`src/rtl/mem_arbiter_if.sv`:
```
// Bus bundle between the icache/dcache miss FSMs, the memory arbiter and the main-memory port.
// slave = arbiter view; master = requesters plus memory view.
interface mem_arbiter_if #(
    parameter int AW    = 12,
    parameter int DW    = 128,
    parameter int BEATS = 4
);
    localparam int CW = $clog2(BEATS);

    logic          ic_req_valid;
    logic          ic_req_ready;
    logic [AW-1:0] ic_req_addr;
    logic          ic_rsp_valid;
    logic [DW-1:0] ic_rsp_data;
    logic          ic_done;

    logic          dc_req_valid;
    logic          dc_req_ready;
    logic [AW-1:0] dc_req_addr;
    logic          dc_req_rtype;
    logic [DW-1:0] dc_wdata;
    logic [CW-1:0] dc_wbeat;
    logic          dc_rsp_valid;
    logic [DW-1:0] dc_rsp_data;
    logic          dc_done;

    logic          mem_req_valid;
    logic          mem_req_ready;
    logic          mem_req_we;
    logic [AW-1:0] mem_req_addr;
    logic [DW-1:0] mem_req_wdata;
    logic          mem_rsp_valid;
    logic [DW-1:0] mem_rsp_data;

    modport slave (
        input  ic_req_valid, ic_req_addr,
        input  dc_req_valid, dc_req_addr, dc_req_rtype, dc_wdata,
        input  mem_req_ready, mem_rsp_valid, mem_rsp_data,
        output ic_req_ready, ic_rsp_valid, ic_rsp_data, ic_done,
        output dc_req_ready, dc_wbeat, dc_rsp_valid, dc_rsp_data, dc_done,
        output mem_req_valid, mem_req_we, mem_req_addr, mem_req_wdata
    );

    modport master (
        output ic_req_valid, ic_req_addr,
        output dc_req_valid, dc_req_addr, dc_req_rtype, dc_wdata,
        output mem_req_ready, mem_rsp_valid, mem_rsp_data,
        input  ic_req_ready, ic_rsp_valid, ic_rsp_data, ic_done,
        input  dc_req_ready, dc_wbeat, dc_rsp_valid, dc_rsp_data, dc_done,
        input  mem_req_valid, mem_req_we, mem_req_addr, mem_req_wdata
    );
endinterface

```
`src/rtl/mem_arbiter.sv`:
```
// Arbitrates the main-memory port between icache fills and dcache fills/evictions, one line burst per grant.
// Define MEM_ARB_DC_PRIO_EN for fixed dcache priority; default is round-robin.
module mem_arbiter #(
    parameter int AW    = 12,
    parameter int DW    = 128,
    parameter int BEATS = 4
) (
    input  logic           clk,
    input  logic           rst,
    mem_arbiter_if.slave   bus
);
    localparam int CW = $clog2(BEATS);
    localparam logic [CW:0] LAST_BEAT = (CW+1)'(BEATS - 1);

    localparam logic [1:0] ARB_IDLE = 2'd0;
    localparam logic [1:0] ARB_RD   = 2'd1;
    localparam logic [1:0] ARB_WR   = 2'd2;

    localparam logic OWN_IC     = 1'b0;
    localparam logic OWN_DC     = 1'b1;
    localparam logic DMEM_WRITE = 1'b1;

    if (BEATS < 2 || (BEATS & (BEATS - 1)) != 0) begin : g_beats_check
        $error("BEATS must be a power of 2 and at least 2");
    end

    logic [1:0]       state_q, state_d;
    logic             owner_q, owner_d;
    logic             rr_last_q, rr_last_d;
    logic [AW-CW-1:0] line_q, line_d;
    // One extra bit so "all BEATS done" is distinguishable from beat 0.
    logic [CW:0]      req_cnt_q, req_cnt_d;
    logic [CW:0]      rsp_cnt_q, rsp_cnt_d;
    logic             ic_rsp_valid_q, ic_rsp_valid_d, ic_done_q, ic_done_d;
    logic             dc_rsp_valid_q, dc_rsp_valid_d, dc_done_q, dc_done_d;
    logic [DW-1:0]    ic_rsp_data_q, ic_rsp_data_d, dc_rsp_data_q, dc_rsp_data_d;

    logic grant_ic, grant_dc, mem_valid, req_fire, rsp_expected, rsp_fire;

    // NOTE: every always_comb output is given a default first so no latch can be inferred.
    always_comb begin
        grant_ic = 1'b0;
        grant_dc = 1'b0;
        if (state_q == ARB_IDLE && !rst) begin
`ifdef MEM_ARB_DC_PRIO_EN
            grant_dc = bus.dc_req_valid;
            grant_ic = bus.ic_req_valid && !bus.dc_req_valid;
`else
            if (bus.ic_req_valid && bus.dc_req_valid) begin
                grant_ic = (rr_last_q == OWN_DC);
                grant_dc = !grant_ic;
            end else begin
                grant_ic = bus.ic_req_valid;
                grant_dc = bus.dc_req_valid;
            end
`endif
        end
    end

    assign mem_valid    = (state_q == ARB_RD || state_q == ARB_WR) && !req_cnt_q[CW];
    assign req_fire     = mem_valid && bus.mem_req_ready;
    assign rsp_expected = (state_q == ARB_RD) && !rsp_cnt_q[CW];
    assign rsp_fire     = rsp_expected && bus.mem_rsp_valid;

    always_comb begin
        state_d        = state_q;
        owner_d        = owner_q;
        rr_last_d      = rr_last_q;
        line_d         = line_q;
        req_cnt_d      = req_cnt_q + {{CW{1'b0}}, req_fire};
        rsp_cnt_d      = rsp_cnt_q + {{CW{1'b0}}, rsp_fire};
        ic_rsp_valid_d = 1'b0;
        ic_done_d      = 1'b0;
        dc_rsp_valid_d = 1'b0;
        dc_done_d      = 1'b0;
        ic_rsp_data_d  = ic_rsp_data_q;
        dc_rsp_data_d  = dc_rsp_data_q;
        case (state_q)
            ARB_IDLE: begin
                if (grant_ic || grant_dc) begin
                    owner_d   = grant_dc ? OWN_DC : OWN_IC;
                    rr_last_d = owner_d;
                    line_d    = grant_dc ? bus.dc_req_addr[AW-1:CW] : bus.ic_req_addr[AW-1:CW];
                    req_cnt_d = '0;
                    rsp_cnt_d = '0;
                    state_d   = (grant_dc && bus.dc_req_rtype == DMEM_WRITE) ? ARB_WR : ARB_RD;
                end
            end
            ARB_RD: begin
                if (rsp_fire) begin
                    if (owner_q == OWN_DC) begin
                        dc_rsp_valid_d = 1'b1;
                        dc_rsp_data_d  = bus.mem_rsp_data;
                        dc_done_d      = (rsp_cnt_q == LAST_BEAT);
                    end else begin
                        ic_rsp_valid_d = 1'b1;
                        ic_rsp_data_d  = bus.mem_rsp_data;
                        ic_done_d      = (rsp_cnt_q == LAST_BEAT);
                    end
                end
                if (ic_done_q || dc_done_q) state_d = ARB_IDLE;
            end
            ARB_WR: begin
                dc_done_d = req_fire && (req_cnt_q == LAST_BEAT);
                if (dc_done_q) state_d = ARB_IDLE;
            end
            default: state_d = ARB_IDLE;
        endcase
    end

    always_ff @(posedge clk) begin
        if (rst) begin
            state_q        <= ARB_IDLE;
            owner_q        <= OWN_IC;
            rr_last_q      <= OWN_DC;
            line_q         <= '0;
            req_cnt_q      <= '0;
            rsp_cnt_q      <= '0;
            ic_rsp_valid_q <= 1'b0;
            ic_done_q      <= 1'b0;
            dc_rsp_valid_q <= 1'b0;
            dc_done_q      <= 1'b0;
            ic_rsp_data_q  <= '0;
            dc_rsp_data_q  <= '0;
        end else begin
            state_q        <= state_d;
            owner_q        <= owner_d;
            rr_last_q      <= rr_last_d;
            line_q         <= line_d;
            req_cnt_q      <= req_cnt_d;
            rsp_cnt_q      <= rsp_cnt_d;
            ic_rsp_valid_q <= ic_rsp_valid_d;
            ic_done_q      <= ic_done_d;
            dc_rsp_valid_q <= dc_rsp_valid_d;
            dc_done_q      <= dc_done_d;
            ic_rsp_data_q  <= ic_rsp_data_d;
            dc_rsp_data_q  <= dc_rsp_data_d;
        end
    end

    assign bus.ic_req_ready  = grant_ic;
    assign bus.dc_req_ready  = grant_dc;
    assign bus.ic_rsp_valid  = ic_rsp_valid_q;
    assign bus.ic_rsp_data   = ic_rsp_data_q;
    assign bus.ic_done       = ic_done_q;
    assign bus.dc_rsp_valid  = dc_rsp_valid_q;
    assign bus.dc_rsp_data   = dc_rsp_data_q;
    assign bus.dc_done       = dc_done_q;
    assign bus.dc_wbeat      = req_cnt_q[CW-1:0];
    assign bus.mem_req_valid = mem_valid;
    assign bus.mem_req_we    = (state_q == ARB_WR);
    assign bus.mem_req_addr  = {line_q, req_cnt_q[CW-1:0]};
    assign bus.mem_req_wdata = (state_q == ARB_WR) ? bus.dc_wdata : '0;

    a_ic_hold: assert property (@(posedge clk) disable iff (rst)
        bus.ic_req_valid && !bus.ic_req_ready |=> bus.ic_req_valid);
    a_dc_hold: assert property (@(posedge clk) disable iff (rst)
        bus.dc_req_valid && !bus.dc_req_ready |=> bus.dc_req_valid);
    a_rsp_expected: assert property (@(posedge clk) disable iff (rst)
        bus.mem_rsp_valid |-> rsp_expected);
endmodule

```
`src/flat_wrapper.sv`:
```
// flat-port wrapper written by rule: the top's interface ports become plain ports
module mem_arbiter_flat 
#(
    parameter int AW    = 12,
    parameter int DW    = 128,
    parameter int BEATS = 4
)
  (clk, rst, bus_ic_req_valid, bus_ic_req_addr, bus_dc_req_valid, bus_dc_req_addr, bus_dc_req_rtype, bus_dc_wdata, bus_mem_req_ready, bus_mem_rsp_valid, bus_mem_rsp_data, bus_ic_req_ready, bus_ic_rsp_valid, bus_ic_rsp_data, bus_ic_done, bus_dc_req_ready, bus_dc_wbeat, bus_dc_rsp_valid, bus_dc_rsp_data, bus_dc_done, bus_mem_req_valid, bus_mem_req_we, bus_mem_req_addr, bus_mem_req_wdata);
  mem_arbiter_if #(.AW(AW), .DW(DW), .BEATS(BEATS)) bus_i ();
  input  logic clk;
  input  logic rst;
  input wire logic [$bits(bus_i.ic_req_valid)-1:0] bus_ic_req_valid;
  input wire logic [$bits(bus_i.ic_req_addr)-1:0] bus_ic_req_addr;
  input wire logic [$bits(bus_i.dc_req_valid)-1:0] bus_dc_req_valid;
  input wire logic [$bits(bus_i.dc_req_addr)-1:0] bus_dc_req_addr;
  input wire logic [$bits(bus_i.dc_req_rtype)-1:0] bus_dc_req_rtype;
  input wire logic [$bits(bus_i.dc_wdata)-1:0] bus_dc_wdata;
  input wire logic [$bits(bus_i.mem_req_ready)-1:0] bus_mem_req_ready;
  input wire logic [$bits(bus_i.mem_rsp_valid)-1:0] bus_mem_rsp_valid;
  input wire logic [$bits(bus_i.mem_rsp_data)-1:0] bus_mem_rsp_data;
  output wire logic [$bits(bus_i.ic_req_ready)-1:0] bus_ic_req_ready;
  output wire logic [$bits(bus_i.ic_rsp_valid)-1:0] bus_ic_rsp_valid;
  output wire logic [$bits(bus_i.ic_rsp_data)-1:0] bus_ic_rsp_data;
  output wire logic [$bits(bus_i.ic_done)-1:0] bus_ic_done;
  output wire logic [$bits(bus_i.dc_req_ready)-1:0] bus_dc_req_ready;
  output wire logic [$bits(bus_i.dc_wbeat)-1:0] bus_dc_wbeat;
  output wire logic [$bits(bus_i.dc_rsp_valid)-1:0] bus_dc_rsp_valid;
  output wire logic [$bits(bus_i.dc_rsp_data)-1:0] bus_dc_rsp_data;
  output wire logic [$bits(bus_i.dc_done)-1:0] bus_dc_done;
  output wire logic [$bits(bus_i.mem_req_valid)-1:0] bus_mem_req_valid;
  output wire logic [$bits(bus_i.mem_req_we)-1:0] bus_mem_req_we;
  output wire logic [$bits(bus_i.mem_req_addr)-1:0] bus_mem_req_addr;
  output wire logic [$bits(bus_i.mem_req_wdata)-1:0] bus_mem_req_wdata;
  assign bus_i.ic_req_valid = bus_ic_req_valid;
  assign bus_i.ic_req_addr = bus_ic_req_addr;
  assign bus_i.dc_req_valid = bus_dc_req_valid;
  assign bus_i.dc_req_addr = bus_dc_req_addr;
  assign bus_i.dc_req_rtype = bus_dc_req_rtype;
  assign bus_i.dc_wdata = bus_dc_wdata;
  assign bus_i.mem_req_ready = bus_mem_req_ready;
  assign bus_i.mem_rsp_valid = bus_mem_rsp_valid;
  assign bus_i.mem_rsp_data = bus_mem_rsp_data;
  assign bus_ic_req_ready = bus_i.ic_req_ready;
  assign bus_ic_rsp_valid = bus_i.ic_rsp_valid;
  assign bus_ic_rsp_data = bus_i.ic_rsp_data;
  assign bus_ic_done = bus_i.ic_done;
  assign bus_dc_req_ready = bus_i.dc_req_ready;
  assign bus_dc_wbeat = bus_i.dc_wbeat;
  assign bus_dc_rsp_valid = bus_i.dc_rsp_valid;
  assign bus_dc_rsp_data = bus_i.dc_rsp_data;
  assign bus_dc_done = bus_i.dc_done;
  assign bus_mem_req_valid = bus_i.mem_req_valid;
  assign bus_mem_req_we = bus_i.mem_req_we;
  assign bus_mem_req_addr = bus_i.mem_req_addr;
  assign bus_mem_req_wdata = bus_i.mem_req_wdata;
  mem_arbiter #(.AW(AW), .DW(DW), .BEATS(BEATS)) u_core (.clk(clk), .rst(rst), .bus(bus_i));
endmodule
```
`config.mk`:
```
export PLATFORM = asap7
export DESIGN_NAME = mem_arbiter_flat
export DESIGN_NICKNAME = d
export VERILOG_FILES = /design/src/rtl/mem_arbiter_if.sv /design/src/rtl/mem_arbiter.sv /design/src/flat_wrapper.sv
export SDC_FILE = /design/constraint.sdc
export NUM_CORES = 1
export LEC_CHECK = 0
export ABC_AREA = 1
export BUFFER_PORTS_ARGS = -buffer_cell BUFx4_ASAP7_75t_R
export CAP_MARGIN = 40
export CORE_MARGIN = 0.5
export CORE_UTILIZATION = 30
export CORNER = BC
export DETAILED_ROUTE_END_ITERATION = 6
export PLACE_DENSITY = 0.59
export SYNTH_ARGS = -nofsm -noshare
export SYNTH_HDL_FRONTEND = slang
export SYNTH_SLANG_ARGS = --single-unit
export TNS_END_PERCENT = 100
```
`constraint.sdc`:
```
# times in ps, capacitances in fF
create_clock -name clk -period 160 [get_ports clk]
set_input_delay 16 -clock clk [delete_from_list [all_inputs] [get_ports clk]]
set_output_delay 16 -clock clk [all_outputs]
set_load 5 [all_outputs]
```
==> results of run 1 <==
final timing paths:
kind	startpoint	endpoint	slack (ps)	cells after the start
worst max register to register	u_core.state_q[1]	u_core.bus.dc_rsp_data[93]	-55	10
worst max-delay path	u_core.state_q[1]	bus_mem_req_wdata[49]	-72	5
worst min register to register	u_core.line_q[1]	u_core.line_q[1]	36	1
worst min-delay path	bus_ic_req_addr[9]	u_core.line_q[7]	4	6
final cells by class:
| type | count | area, sq um | share of cell area [%] |
|---|---|---|---|
| clock buffer | 26 | 6.605 | 2.048 |
| inverter | 289 | 12.76 | 3.956 |
| sequential | 280 | 81.68 | 25.33 |
| tap | 180 | 5.249 | 1.628 |
| clock inverter | 3 | 0.6269 | 0.1944 |
| timing repair buffer | 1348 | 136.1 | 42.22 |
| multi-input combinational | 726 | 79.42 | 24.63 |
layer usage:
metal	routed length [microns]	part of all wire [%]	global-route usage (%)	vias up
M2	2499	37	25.17	9564
M1	-	-	-	7035
M3	2862	42	20.40	1355
M6	13	0.19	0.2257	0
M4	933	14	6.753	495
M5	472	7.0	3.955	6
M7	0	0	0	-
placed cells by master (no fill, tap or decap), drive strengths merged, types with 2 or more instances in the layout:
cell	count
BUF	1374
INV	291
DFFHQN	280
AOI21	272
OA21	257
AND3	131
NOR2	25
OAI22	10
NAND2	9
AO21	6
AND2	6
OAI21	3
OR4	2
flip-flops by register name (all words and copies together) (netlist names):
name,flops
u_core.bus.ic_rsp_valid,1
u_core.rsp_cnt_q,3
u_core.bus.ic_rsp_data,128
u_core.line_q,10
u_core.bus.dc_rsp_data,128
u_core.req_cnt_q,3
u_core.bus.ic_done,1
u_core.state_q,2
u_core.bus.dc_done,1
u_core.bus.dc_rsp_valid,1
u_core.rr_last_q,1
u_core.owner_q,1
repair_timing:
action                     CTS  global route
resized for setup          212           145
pin swaps                   20            41
cloned                      23            19
setup buffers               12            14
hold endpoints to repair   274            30
hold buffers               462            56
setup endpoints to repair  520           649
critical path: stages (launching register included):
cell,delay [ps]
DFFHQNx2,46
INVx3,13
BUFx6f,20
BUFx12f,17
AND3x2,27
BUFx4f,18
power by group:
part	switching [mW]	internal (mW)
Clock	1.01	1.17
Sequential	0.262	3.27
Combinational	2.58	2.76
per-stage QoR:
step	utilization, %	power (mW)	setup TNS, ps	instance area [sq um]	setup slack (ps)
2_1_floorplan	-	6.341	-4011	182.7	-16.67
3_3_place_gp	43.00	7.780	-5712	256.1	-25.23
3_5_place_dp	43.00	7.795	-5399	256.1	-23.65
4_1_cts	51.94	10.66	-17883	309.4	-72.13
5_1_grt	54.13	11.30	-23893	322.5	-80.07
6_report	54.13	11.04	-19809	322.5	-71.80
kinds of logic after synthesis:
logic type	Yosys count	share of synthesized area (%)
compound gates	548	33.32
buf+inv	410	12.56
flops	280	45.13
simple gates	176	8.808
xor+xnor	2	0.1773
==> results.rst, run 1 <==
.. list-table::
   :header-rows: 1

   * - Metric
     - Value
   * - Fillers
     - 2763
   * - GRT overflow
     - 0
   * - Synthesis warning total
     - 1
   * - Pin count of the biggest net entering global routing
     - 61
   * - Worst Setup Path Type
     - flop to output port
   * - H-Tree Depth
     - 1
   * - Total number of vias
     - 18460
   * - Most frequent cells after synthesis
     - INVx1 (287), DFFHQNx1 (280), AOI21x1 (272), OA21x2 (257), AND3x1 (131)
   * - Placed Instances
     - 2237
   * - Area share of the leading cell type in the synthesized netlist
     - 45.13%
   * - DRC violations left
     - 0
   * - Wire length of the first global-routing pass
     - 9360 microns
   * - Ports placed on the boundary
     - 693
   * - Critical path required time
     - 144 ps
   * - Total of endpoints with negative setup slack in the final report
     - 443
   * - Clock latency on the worst-skew pair
     - 67 ps
   * - CTS tree
     - built
   * - Violated checks
     - negative setup slack
   * - Actual slew at the worst max-slew pin
     - 164.1 ps
   * - Filler-free cell count of the finished design
     - 2852
   * - Synthesized instance count
     - 1416
   * - Routed via count divided by cell count
     - 6.471
   * - Share of synthesized area occupied by flip-flops and latches
     - 45.13%
   * - Peak supply drop
     - 11.53 mV
   * - Clock-pin slew on the worst setup and hold paths
     - 14 ps
   * - Placer Congestion
     - 0.7883
   * - Critical path endpoint category
     - output port
   * - Tot GR Track Use
     - 11.40%
   * - Data arrival time of the critical path
     - 216 ps
   * - Share of final-layout standard cells stronger than drive strength 1
     - 62.87%
   * - Unrepaired setup endpoints after global routing
     - true
   * - Crit-path max FO
     - 12
   * - Number of DRC markers in iteration 0
     - 206
   * - Die Span Y
     - 25.56 microns
   * - Final min period
     - 231.8 ps
   * - Main synth FF type
     - DFFHQNx1
   * - Worst-case clock buffer depth
     - 3
   * - Most frequent cell after synthesis
     - INVx1
   * - DIE WIDTH
     - 25.56 microns
   * - First-pass iteration count of the detailed router
     - 4
   * - Maximum capacitance violations
     - 0
   * - Total wire length after detailed routing
     - 6780 microns
   * - Synthesized area divided by synthesized cell count
     - 0.1278 sq um
   * - Core footprint
     - 595.7 sq um
   * - Placement Rows
     - 90
   * - Post-synth net total
     - 1703
   * - Sink Count
     - 280
   * - DP Wirelength
     - 4796 microns
   * - Highest attainable clock frequency
     - 4314 MHz
   * - Run status
     - finished, violations left
   * - Via count of the first global-routing pass
     - 17140
   * - Starting Density
     - 30.37%
   * - Tightest slew margin relative to the limit
     - 48.70%
   * - Synth area leaders
     - DFFHQNx1 (45%), AOI21x1 (18%), OA21x2 (14%)
   * - Share of synthesized flip-flops with an asynchronous set or reset
     - 0%
   * - TritonCTS buffer count
     - 17
   * - Post-route fraction of the period consumed by the critical path
     - 144.9%
   * - Setup crit start kind
     - flop
   * - Cell Area, Synth
     - 180.9 sq um
   * - Die Outline Area
     - 653.2 sq um
   * - Antenna cells
     - 0
   * - P per Cell Area
     - 34240 nW/um^2
   * - Number of hold-slack violations in the final timing report
     - 0
   * - WL/cell
     - 2.377 microns
   * - Clock tree root buffer cell
     - BUFx8
   * - Count of unique library cells instantiated by Yosys
     - 27
   * - Leakage power of the design
     - 244.3 nW
   * - Most area-hungry cell type in the Yosys netlist
     - DFFHQNx1
   * - Post-Route Hold Slack
     - 4.352 ps
   * - Final clock skew
     - 7.880 ps
   * - Flops & latches, synth
     - 280
   * - Nets
     - 2949
   * - Synthesis-to-layout area growth
     - 78.24%
   * - Type of the worst min-delay path
     - input pin to flop
   * - Post-route worst setup slack
     - -71.80 ps
   * - Count of buffers inserted at the top-level ports
     - 688
   * - Number of pins with negative max-slew slack in the final report
     - 0
   * - Remaining antenna violation count
     - 0
(Power assumes the default switching activity.)
==> run 2: changes to the inputs <==
--- a/config.mk
+++ b/config.mk
@@ -8,7 +8,7 @@
 export ABC_AREA = 1
 export BUFFER_PORTS_ARGS = -buffer_cell BUFx4_ASAP7_75t_R
 export CAP_MARGIN = 40
-export CORE_MARGIN = 0.5
+export CORE_MARGIN = 3
 export CORE_UTILIZATION = 30
 export CORNER = BC
 export DETAILED_ROUTE_END_ITERATION = 6
==> results.rst, run 2 (synthesis gave the netlist of run 1 again) <==
.. list-table::
   :header-rows: 1

   * - Metric
     - Value
   * - Worst hold path startpoint
     - bus_ic_req_addr[4]
   * - Leakage power of the design
     - 256.2 nW (+4.9%)
   * - Run status
     - finished, violations left
   * - Crit-path most repeated cell
     - BUFx6f
   * - Total of endpoints with negative setup slack in the final report
     - 416 (-6.1%)
   * - Post-route fraction of the period consumed by the critical path
     - 140.7% (-4.2 points)
   * - Share of final-layout standard cells stronger than drive strength 1
     - 62.02% (-0.85 points)
   * - GRT overflow
     - 0 (unchanged)
   * - Crit path cell chain
     - INVx4, BUFx3, BUFx4f, NOR2x2, AND2x4, NAND2x2, BUFx6f, BUFx6f, BUFx12f, AOI21x1, OA21x2
   * - Worst-case clock buffer depth
     - 3 (unchanged)
   * - Starting Density
     - 30.37% (unchanged)
   * - CP Buf/Inv Count
     - 6 (+2)
   * - Sink Count
     - 280 (unchanged)
   * - Worst Setup Path Type
     - flop to flop
   * - Die Outline Area
     - 933.7 sq um (+43%)
   * - Number of hold-slack violations in the final timing report
     - 0 (unchanged)
   * - Clock latency on the worst-skew pair
     - 65 ps (-2 ps)
   * - Crit path max-delay family
     - buffers and inverters
   * - Clock-pin slew on the worst setup and hold paths
     - 14 ps (about the same)
   * - Antenna cells
     - 0 (unchanged)
   * - Worst R2R Setup Slack
     - -65 ps (-10 ps)
   * - Crit-path max FO
     - 9 (-3)
   * - Most frequent cells in the layout
     - BUFx4 (558), BUFx2 (458), INVx1 (286)
   * - Die Span Y
     - 30.56 microns (+20%)
   * - Peak supply drop
     - 11.88 mV (+3.0%)
   * - Tightest slew margin relative to the limit
     - 77.07% (+28 points)
   * - Nets
     - 2926 (-0.78%)
   * - Pin count of the biggest net entering global routing
     - 54 (-11%)
   * - Tot GR Track Use
     - 10.26% (-1.1 points)
   * - Placer Congestion
     - 0.6274 (-20%)
   * - Finished layout cell area
     - 325.1 sq um (+0.81%)
   * - WL/cell
     - 3.063 microns (+29%)
   * - Violated checks
     - negative setup slack
   * - Setup crit start kind
     - flop
   * - Sum of internal, switching and leakage power
     - 11.25 mW (+1.9%)
   * - Final min period
     - 225.0 ps (-6.750 ps)
   * - Worst-case hold path end point
     - u_core.line_q[2]
   * - Total number of vias
     - 18050 (-2.2%)
   * - Highest attainable clock frequency
     - 4443 MHz (+3.0%)
   * - Post-route worst setup slack
     - -65.05 ps (+6.750 ps)
   * - Clock tree root buffer cell
     - BUFx8
   * - Type of the worst min-delay path
     - input pin to flop
   * - DP Wirelength
     - 6722 microns (+40%)
   * - Slowest cell on the critical path
     - DFFHQNx2
   * - Number of DRC markers in iteration 0
     - 233 (+13%)
   * - Critical path endpoint category
     - flop
   * - Number of pins with negative max-slew slack in the final report
     - 0 (unchanged)
   * - Ports placed on the boundary
     - 693 (unchanged)
   * - Maximum capacitance violations
     - 0 (unchanged)
   * - Data arrival time of the critical path
     - 281 ps (+66 ps)
   * - Via count of the first global-routing pass
     - 16900 (-1.4%)
   * - Critical path required time
     - 216 ps (+72 ps)
   * - Routed via count divided by cell count
     - 6.381 (-1.4%)
   * - CTS tree
     - built
   * - Total wire length after detailed routing
     - 8666 microns (+28%)
   * - Most common cell after layout, fill and taps aside
     - BUFx4
   * - Remaining antenna violation count
     - 0 (unchanged)
   * - Synthesis-to-layout area growth
     - 79.68%
   * - Worst hold path stage count
     - 6 (unchanged)
   * - TritonCTS buffer count
     - 17 (unchanged)
   * - First-pass iteration count of the detailed router
     - 4 (unchanged)
   * - Dpl cell area
     - 258.4 sq um (+0.88%)
   * - Reg2reg end
     - u_core.bus.dc_rsp_data[96]
   * - Placement Rows
     - 90 (unchanged)
   * - Actual slew at the worst max-slew pin
     - 73.37 ps (-90.78 ps)
   * - Final clock skew
     - 5.163 ps (-2.717 ps)
   * - R2r startpoint
     - u_core.state_q[1]
   * - Beginning of the critical path
     - u_core.state_q[1]
   * - Wire length of the first global-routing pass
     - 11510 microns (+23%)
   * - Unrepaired setup endpoints after global routing
     - true
   * - H-Tree Depth
     - 1 (unchanged)
   * - Count of buffers inserted at the top-level ports
     - 688 (unchanged)
   * - P per Cell Area
     - 34600 nW/um^2 (+1.1%)
   * - Setup TNS
     - -21908 ps (-2100 ps)
   * - DIE WIDTH
     - 30.56 microns (+20%)
   * - DRC violations left
     - 0 (unchanged)
   * - Core footprint
     - 595.7 sq um (unchanged)
   * - Length in cells of the worst reg-to-reg path
     - 11 (+1)
   * - Largest stage delay on the critical path
     - 47 ps (about the same)
   * - Post-Place Setup Slack
     - -22.08 ps (+1.575 ps)
run 2: changes by cell type in the layout (fill, tap and decap cells not counted), moves of 4 or more:
cell and change:
BUFx2 -63, BUFx6f +47, BUFx12f +26, BUFx4 -22, AND3x1 +11, AND3x4 -10
BUFx16f -6, BUFx4f -4
run 2: layer usage:
metal	vias up	wire [microns]	GRT usage (%)
M1	6989	-	-
M7	-	0	0
M2	9320	2769	18.77
M3	1303	3344	16.93
M4	437	1538	8.911
M5	2	1013	6.852
M6	0	0	0
run 2: through the flow:
stage / hold slack, ps / instances / utilization, %
after detailed placement: 35.89 / 2258 / 43.37
final: 5.678 / 2829 / 54.57
after CTS: 0.2378 / 2773 / 52.32
after global placement: 35.82 / 2258 / 43.37
after global routing: 1.783 / 2829 / 54.57
after floorplan: 18.65 / 1416 / -
run 2: worst max path at each step:
stage / endpoint / depth (start not counted)
global placement: u_core.bus.dc_rsp_data[36] / 8
CTS: bus_mem_req_wdata[50] / 5
global route: bus_mem_req_wdata[62] / 5
finish: u_core.bus.dc_rsp_data[96] / 11
detailed placement: u_core.bus.dc_rsp_data[60] / 8
floorplan: u_core.bus.ic_rsp_data[100] / 8
run 2: what timing repair did:
| item | 4_1_cts | 5_1_grt |
|---|---|---|
| endpoints found under the setup margin | 458 | 629 |
| cloned | 23 | 34 |
| gates resized for setup | 310 | 173 |
| hold endpoints to repair | 274 | 0 |
| hold buffers | 455 | 0 |
| setup buffers | 9 | 22 |
| pin swaps | 5 | 15 |
run 2: where the power goes:
group	internal, mW	switching [mW]	total, mW
registers	3.27	0.255	3.52
logic	2.84	2.65	5.49
clock network	1.26	0.974	2.23
total	7.37	3.88	11.2
run 2: final cells by class:
type                            count  area (sq um)
Tap cell                          180         5.249
Sequential cell                   280         81.68
Clock buffer                       26         7.086
Fill cell                        2796         270.7
Multi-Input combinational cell    726         78.06
Clock inverter                      3        0.4666
Timing Repair Buffer             1324         139.7
Timing Repair inverter              1        0.1021
Inverter                          289         12.76
run 2: worst register-to-register path, stage delays in order, from the launching register on:
cell and delay, ps:
DFFHQNx2 47, INVx4 13, BUFx3 17, BUFx4f 13, NOR2x2 8, AND2x4 17, NAND2x2 11, BUFx6f 17
BUFx6f 14, BUFx12f 32, AOI21x1 11, OA21x2 17
==> run 3: changes to the inputs <==
--- a/config.mk
+++ b/config.mk
@@ -8,7 +8,6 @@
 export ABC_AREA = 1
 export BUFFER_PORTS_ARGS = -buffer_cell BUFx4_ASAP7_75t_R
 export CAP_MARGIN = 40
-export CORE_MARGIN = 3
 export CORE_UTILIZATION = 30
 export CORNER = BC
 export DETAILED_ROUTE_END_ITERATION = 6
==> results.rst, run 3 (synthesis gave the netlist of run 1 again) <==
.. list-table::
   :header-rows: 1

   * - Metric
     - Value
   * - Run status
     - finished, violations left
   * - Violated checks
     - negative setup slack
   * - Global-route layer with the greatest usage
     - M2
   * - WL/cell
     - 2.507 microns (-18%)
   * - Setup TNS
     - -21451 ps (+457.6 ps)
   * - Largest stage delay on the critical path
     - 49 ps (+2 ps)
   * - Final min period
     - 227.7 ps (+2.605 ps)
   * - Dpl cell area
     - 257.7 sq um (-0.25%)
   * - Via count of the first global-routing pass
     - 17290 (+2.3%)
   * - Count of buffers inserted at the top-level ports
     - 688 (unchanged)
   * - Leakage power of the design
     - 245.2 nW (-4.3%)
   * - Final clock skew
     - 6.956 ps (+1.794 ps)
   * - Placer Congestion
     - 0.7770 (+24%)
   * - Crit path cell chain
     - BUFx4f, BUFx16f, AND3x4, BUFx6f
   * - Reg2reg end
     - u_core.bus.ic_rsp_data[109]
   * - Post-Route Hold Slack
     - 3.570 ps (-2.108 ps)
   * - M4 capacity usage during global routing
     - 7.240% (-1.7 points)
   * - M2 track demand over resource
     - 25.03% (+6.3 points)
   * - Share of power burned in the clock network
     - 19.3% (-0.6 points)
   * - Crit-path max FO
     - 30 (+21)
   * - Wire length of the first global-routing pass
     - 9894 microns (-14%)
   * - Total wire length after detailed routing
     - 7103 microns (-18%)
   * - Highest attainable clock frequency
     - 4393 MHz (-1.1%)
   * - Internal Power
     - 7.062 mW (-4.1%)
   * - Worst hold path stage count
     - 4 (-2)
   * - Number of hold-slack violations in the final timing report
     - 0 (unchanged)
   * - Critical path endpoint category
     - output port
   * - Clock latency on the worst-skew pair
     - 67 ps (+2 ps)
   * - Area used by multi-input combinational logic
     - 81.71 sq um (+4.7%)
   * - Area of all sequential standard cells
     - 81.68 sq um (unchanged)
   * - Starting Density
     - 30.37% (unchanged)
   * - GRT overflow
     - 0 (unchanged)
   * - Relative contribution of sequential cells to total power
     - 32.4% (+1.1 points)
   * - Beginning of the critical path
     - u_core.state_q[0]
   * - Number of pins with negative max-slew slack in the final report
     - 0 (unchanged)
   * - Die Span Y
     - 26.56 microns (-13%)
   * - Clock tree root buffer cell
     - BUFx8
   * - Setup crit start kind
     - flop
   * - Total number of vias
     - 18190 (+0.75%)
   * - Nets
     - 2929 (+0.10%)
   * - Worst hold path startpoint
     - rst
   * - Remaining antenna violation count
     - 0 (unchanged)
   * - Switching share of total power
     - 35.11% (+0.60 points)
   * - Crit path max-delay family
     - buffers and inverters
   * - Peak supply drop
     - 12.40 mV (+4.4%)
   * - Clock-pin slew on the worst setup and hold paths
     - 16 ps (+2 ps)
   * - Synthesis-to-layout area growth
     - 78.21%
   * - Worst-case hold path end point
     - u_core.state_q[0]
   * - Tightest slew margin relative to the limit
     - 71.06% (-6.0 points)
   * - Type of the worst min-delay path
     - input pin to flop
   * - CTS tree
     - built
   * - Most frequent cells in the layout
     - BUFx4 (565), BUFx2 (498), INVx1 (287)
   * - Total of endpoints with negative setup slack in the final report
     - 425 (+2.2%)
   * - Post-route worst setup slack
     - -67.65 ps (-2.605 ps)
   * - Pin count of the biggest net entering global routing
     - 61 (+13%)
   * - TritonCTS buffer count
     - 17 (unchanged)
   * - Net load switching power
     - 3.821 mW (-1.6%)
   * - DP Wirelength
     - 5320 microns (-21%)
   * - Antenna cells
     - 0 (unchanged)
   * - Most common cell after layout, fill and taps aside
     - BUFx4
   * - P per Cell Area
     - 33750 nW/um^2 (-2.5%)
   * - Die Outline Area
     - 705.3 sq um (-24%)
   * - R2r startpoint
     - u_core.state_q[1]
   * - Length in cells of the worst reg-to-reg path
     - 11 (unchanged)
   * - Post-route fraction of the period consumed by the critical path
     - 142.3% (+1.6 points)
   * - Util after Layout
     - 54.12% (-0.45 points)
   * - Worst Setup Path Type
     - flop to output port
   * - Fillers
     - 2762 (-1.2%)
   * - Worst-case clock buffer depth
     - 3 (unchanged)
   * - Finished layout cell area
     - 322.4 sq um (-0.82%)
   * - Critical path required time
     - 144 ps (-72 ps)
   * - Number of DRC markers in iteration 0
     - 229 (-1.7%)
   * - Sink Count
     - 280 (unchanged)
   * - Share of final-layout standard cells stronger than drive strength 1
     - 63.21% (+1.2 points)
   * - Actual slew at the worst max-slew pin
     - 92.60 ps (+19.24 ps)
   * - Placement Rows
     - 90 (unchanged)
   * - Sum of internal, switching and leakage power
     - 10.88 mW (-3.2%)
   * - Worst R2R Setup Slack
     - -62 ps (+3 ps)
   * - DRC violations left
     - 0 (unchanged)
   * - DIE WIDTH
     - 26.56 microns (-13%)
   * - CP Buf/Inv Count
     - 3 (-3)
   * - Tot GR Track Use
     - 11.16% (+0.90 points)
   * - Data arrival time of the critical path
     - 212 ps (-70 ps)
   * - Placed Instances
     - 2252 (-0.27%)
   * - Filler-free cell count of the finished design
     - 2833 (+0.14%)
   * - First-pass iteration count of the detailed router
     - 5 (+1)
   * - Routed via count divided by cell count
     - 6.419 (+0.61%)
   * - M3 Resource Use GR
     - 18.82% (+1.9 points)
   * - Core footprint
     - 595.7 sq um (unchanged)
   * - Power share of the combinational group
     - 48.3% (-0.5 points)
   * - Post-Place Setup Slack
     - -26.13 ps (-4.050 ps)
   * - Ports placed on the boundary
     - 693 (unchanged)
   * - H-Tree Depth
     - 1 (unchanged)
   * - Slowest cell on the critical path
     - DFFHQNx2
   * - Maximum capacitance violations
     - 0 (unchanged)
   * - Unrepaired setup endpoints after global routing
     - true
run 3: layout make-up:
| type | count | area share [%] |
|---|---|---|
| clock inverters | 4 | 0.1537 |
| inverters | 289 | 3.939 |
| flip-flops and latches | 280 | 25.33 |
| multi-input cells | 727 | 25.34 |
| clock buffers | 26 | 1.963 |
| well taps | 180 | 1.628 |
| repair buffers | 1327 | 41.64 |
run 3: worst max-delay path by stage:
stage / to / slack (ps) / depth (start not counted)
2_1_floorplan: u_core.bus.ic_rsp_data[100] / -17 / 8
3_3_place_gp: u_core.bus.dc_rsp_data[122] / -25 / 8
3_5_place_dp: u_core.bus.dc_rsp_data[121] / -26 / 8
4_1_cts: bus_mem_req_wdata[42] / -70 / 5
5_1_grt: bus_mem_req_wdata[85] / -75 / 5
6_report: bus_mem_req_wdata[47] / -68 / 4
run 3: power groups by stage:
| stage | clock, mW | sequential [mW] | combinational (mW) |
|---|---|---|---|
| floorplan | 0 | 3.59 | 2.75 |
| global placement | 0 | 3.62 | 4.21 |
| detailed placement | 0 | 3.62 | 4.21 |
| CTS | 2.12 | 3.53 | 4.84 |
| global route | 2.20 | 3.54 | 5.41 |
| finish | 2.10 | 3.53 | 5.26 |
run 3: routing by layer:
| layer | routed length, microns | part of all wire, % |
|---|---|---|
| M2 | 2616 | 37 |
| M3 | 2852 | 40 |
| M4 | 1086 | 15 |
| M5 | 548 | 7.7 |
| M6 | 0 | 0 |
| M7 | 0 | 0 |
run 3: worst register-to-register path: cells and delay by family (launching register included):
family,cells,stage delay [ps]
buf+inv,6,99
flops,1,46
simple gates,3,34
compound gates,2,33
run 3: what timing repair did:
item / CTS / global route
cloned: 9 / 26
gates resized for setup: 243 / 150
endpoints found under the setup margin: 563 / 663
hold buffers: 460 / 34
pin swaps: 82 / 41
hold endpoints to repair: 274 / 11
setup buffers: 7 / 16
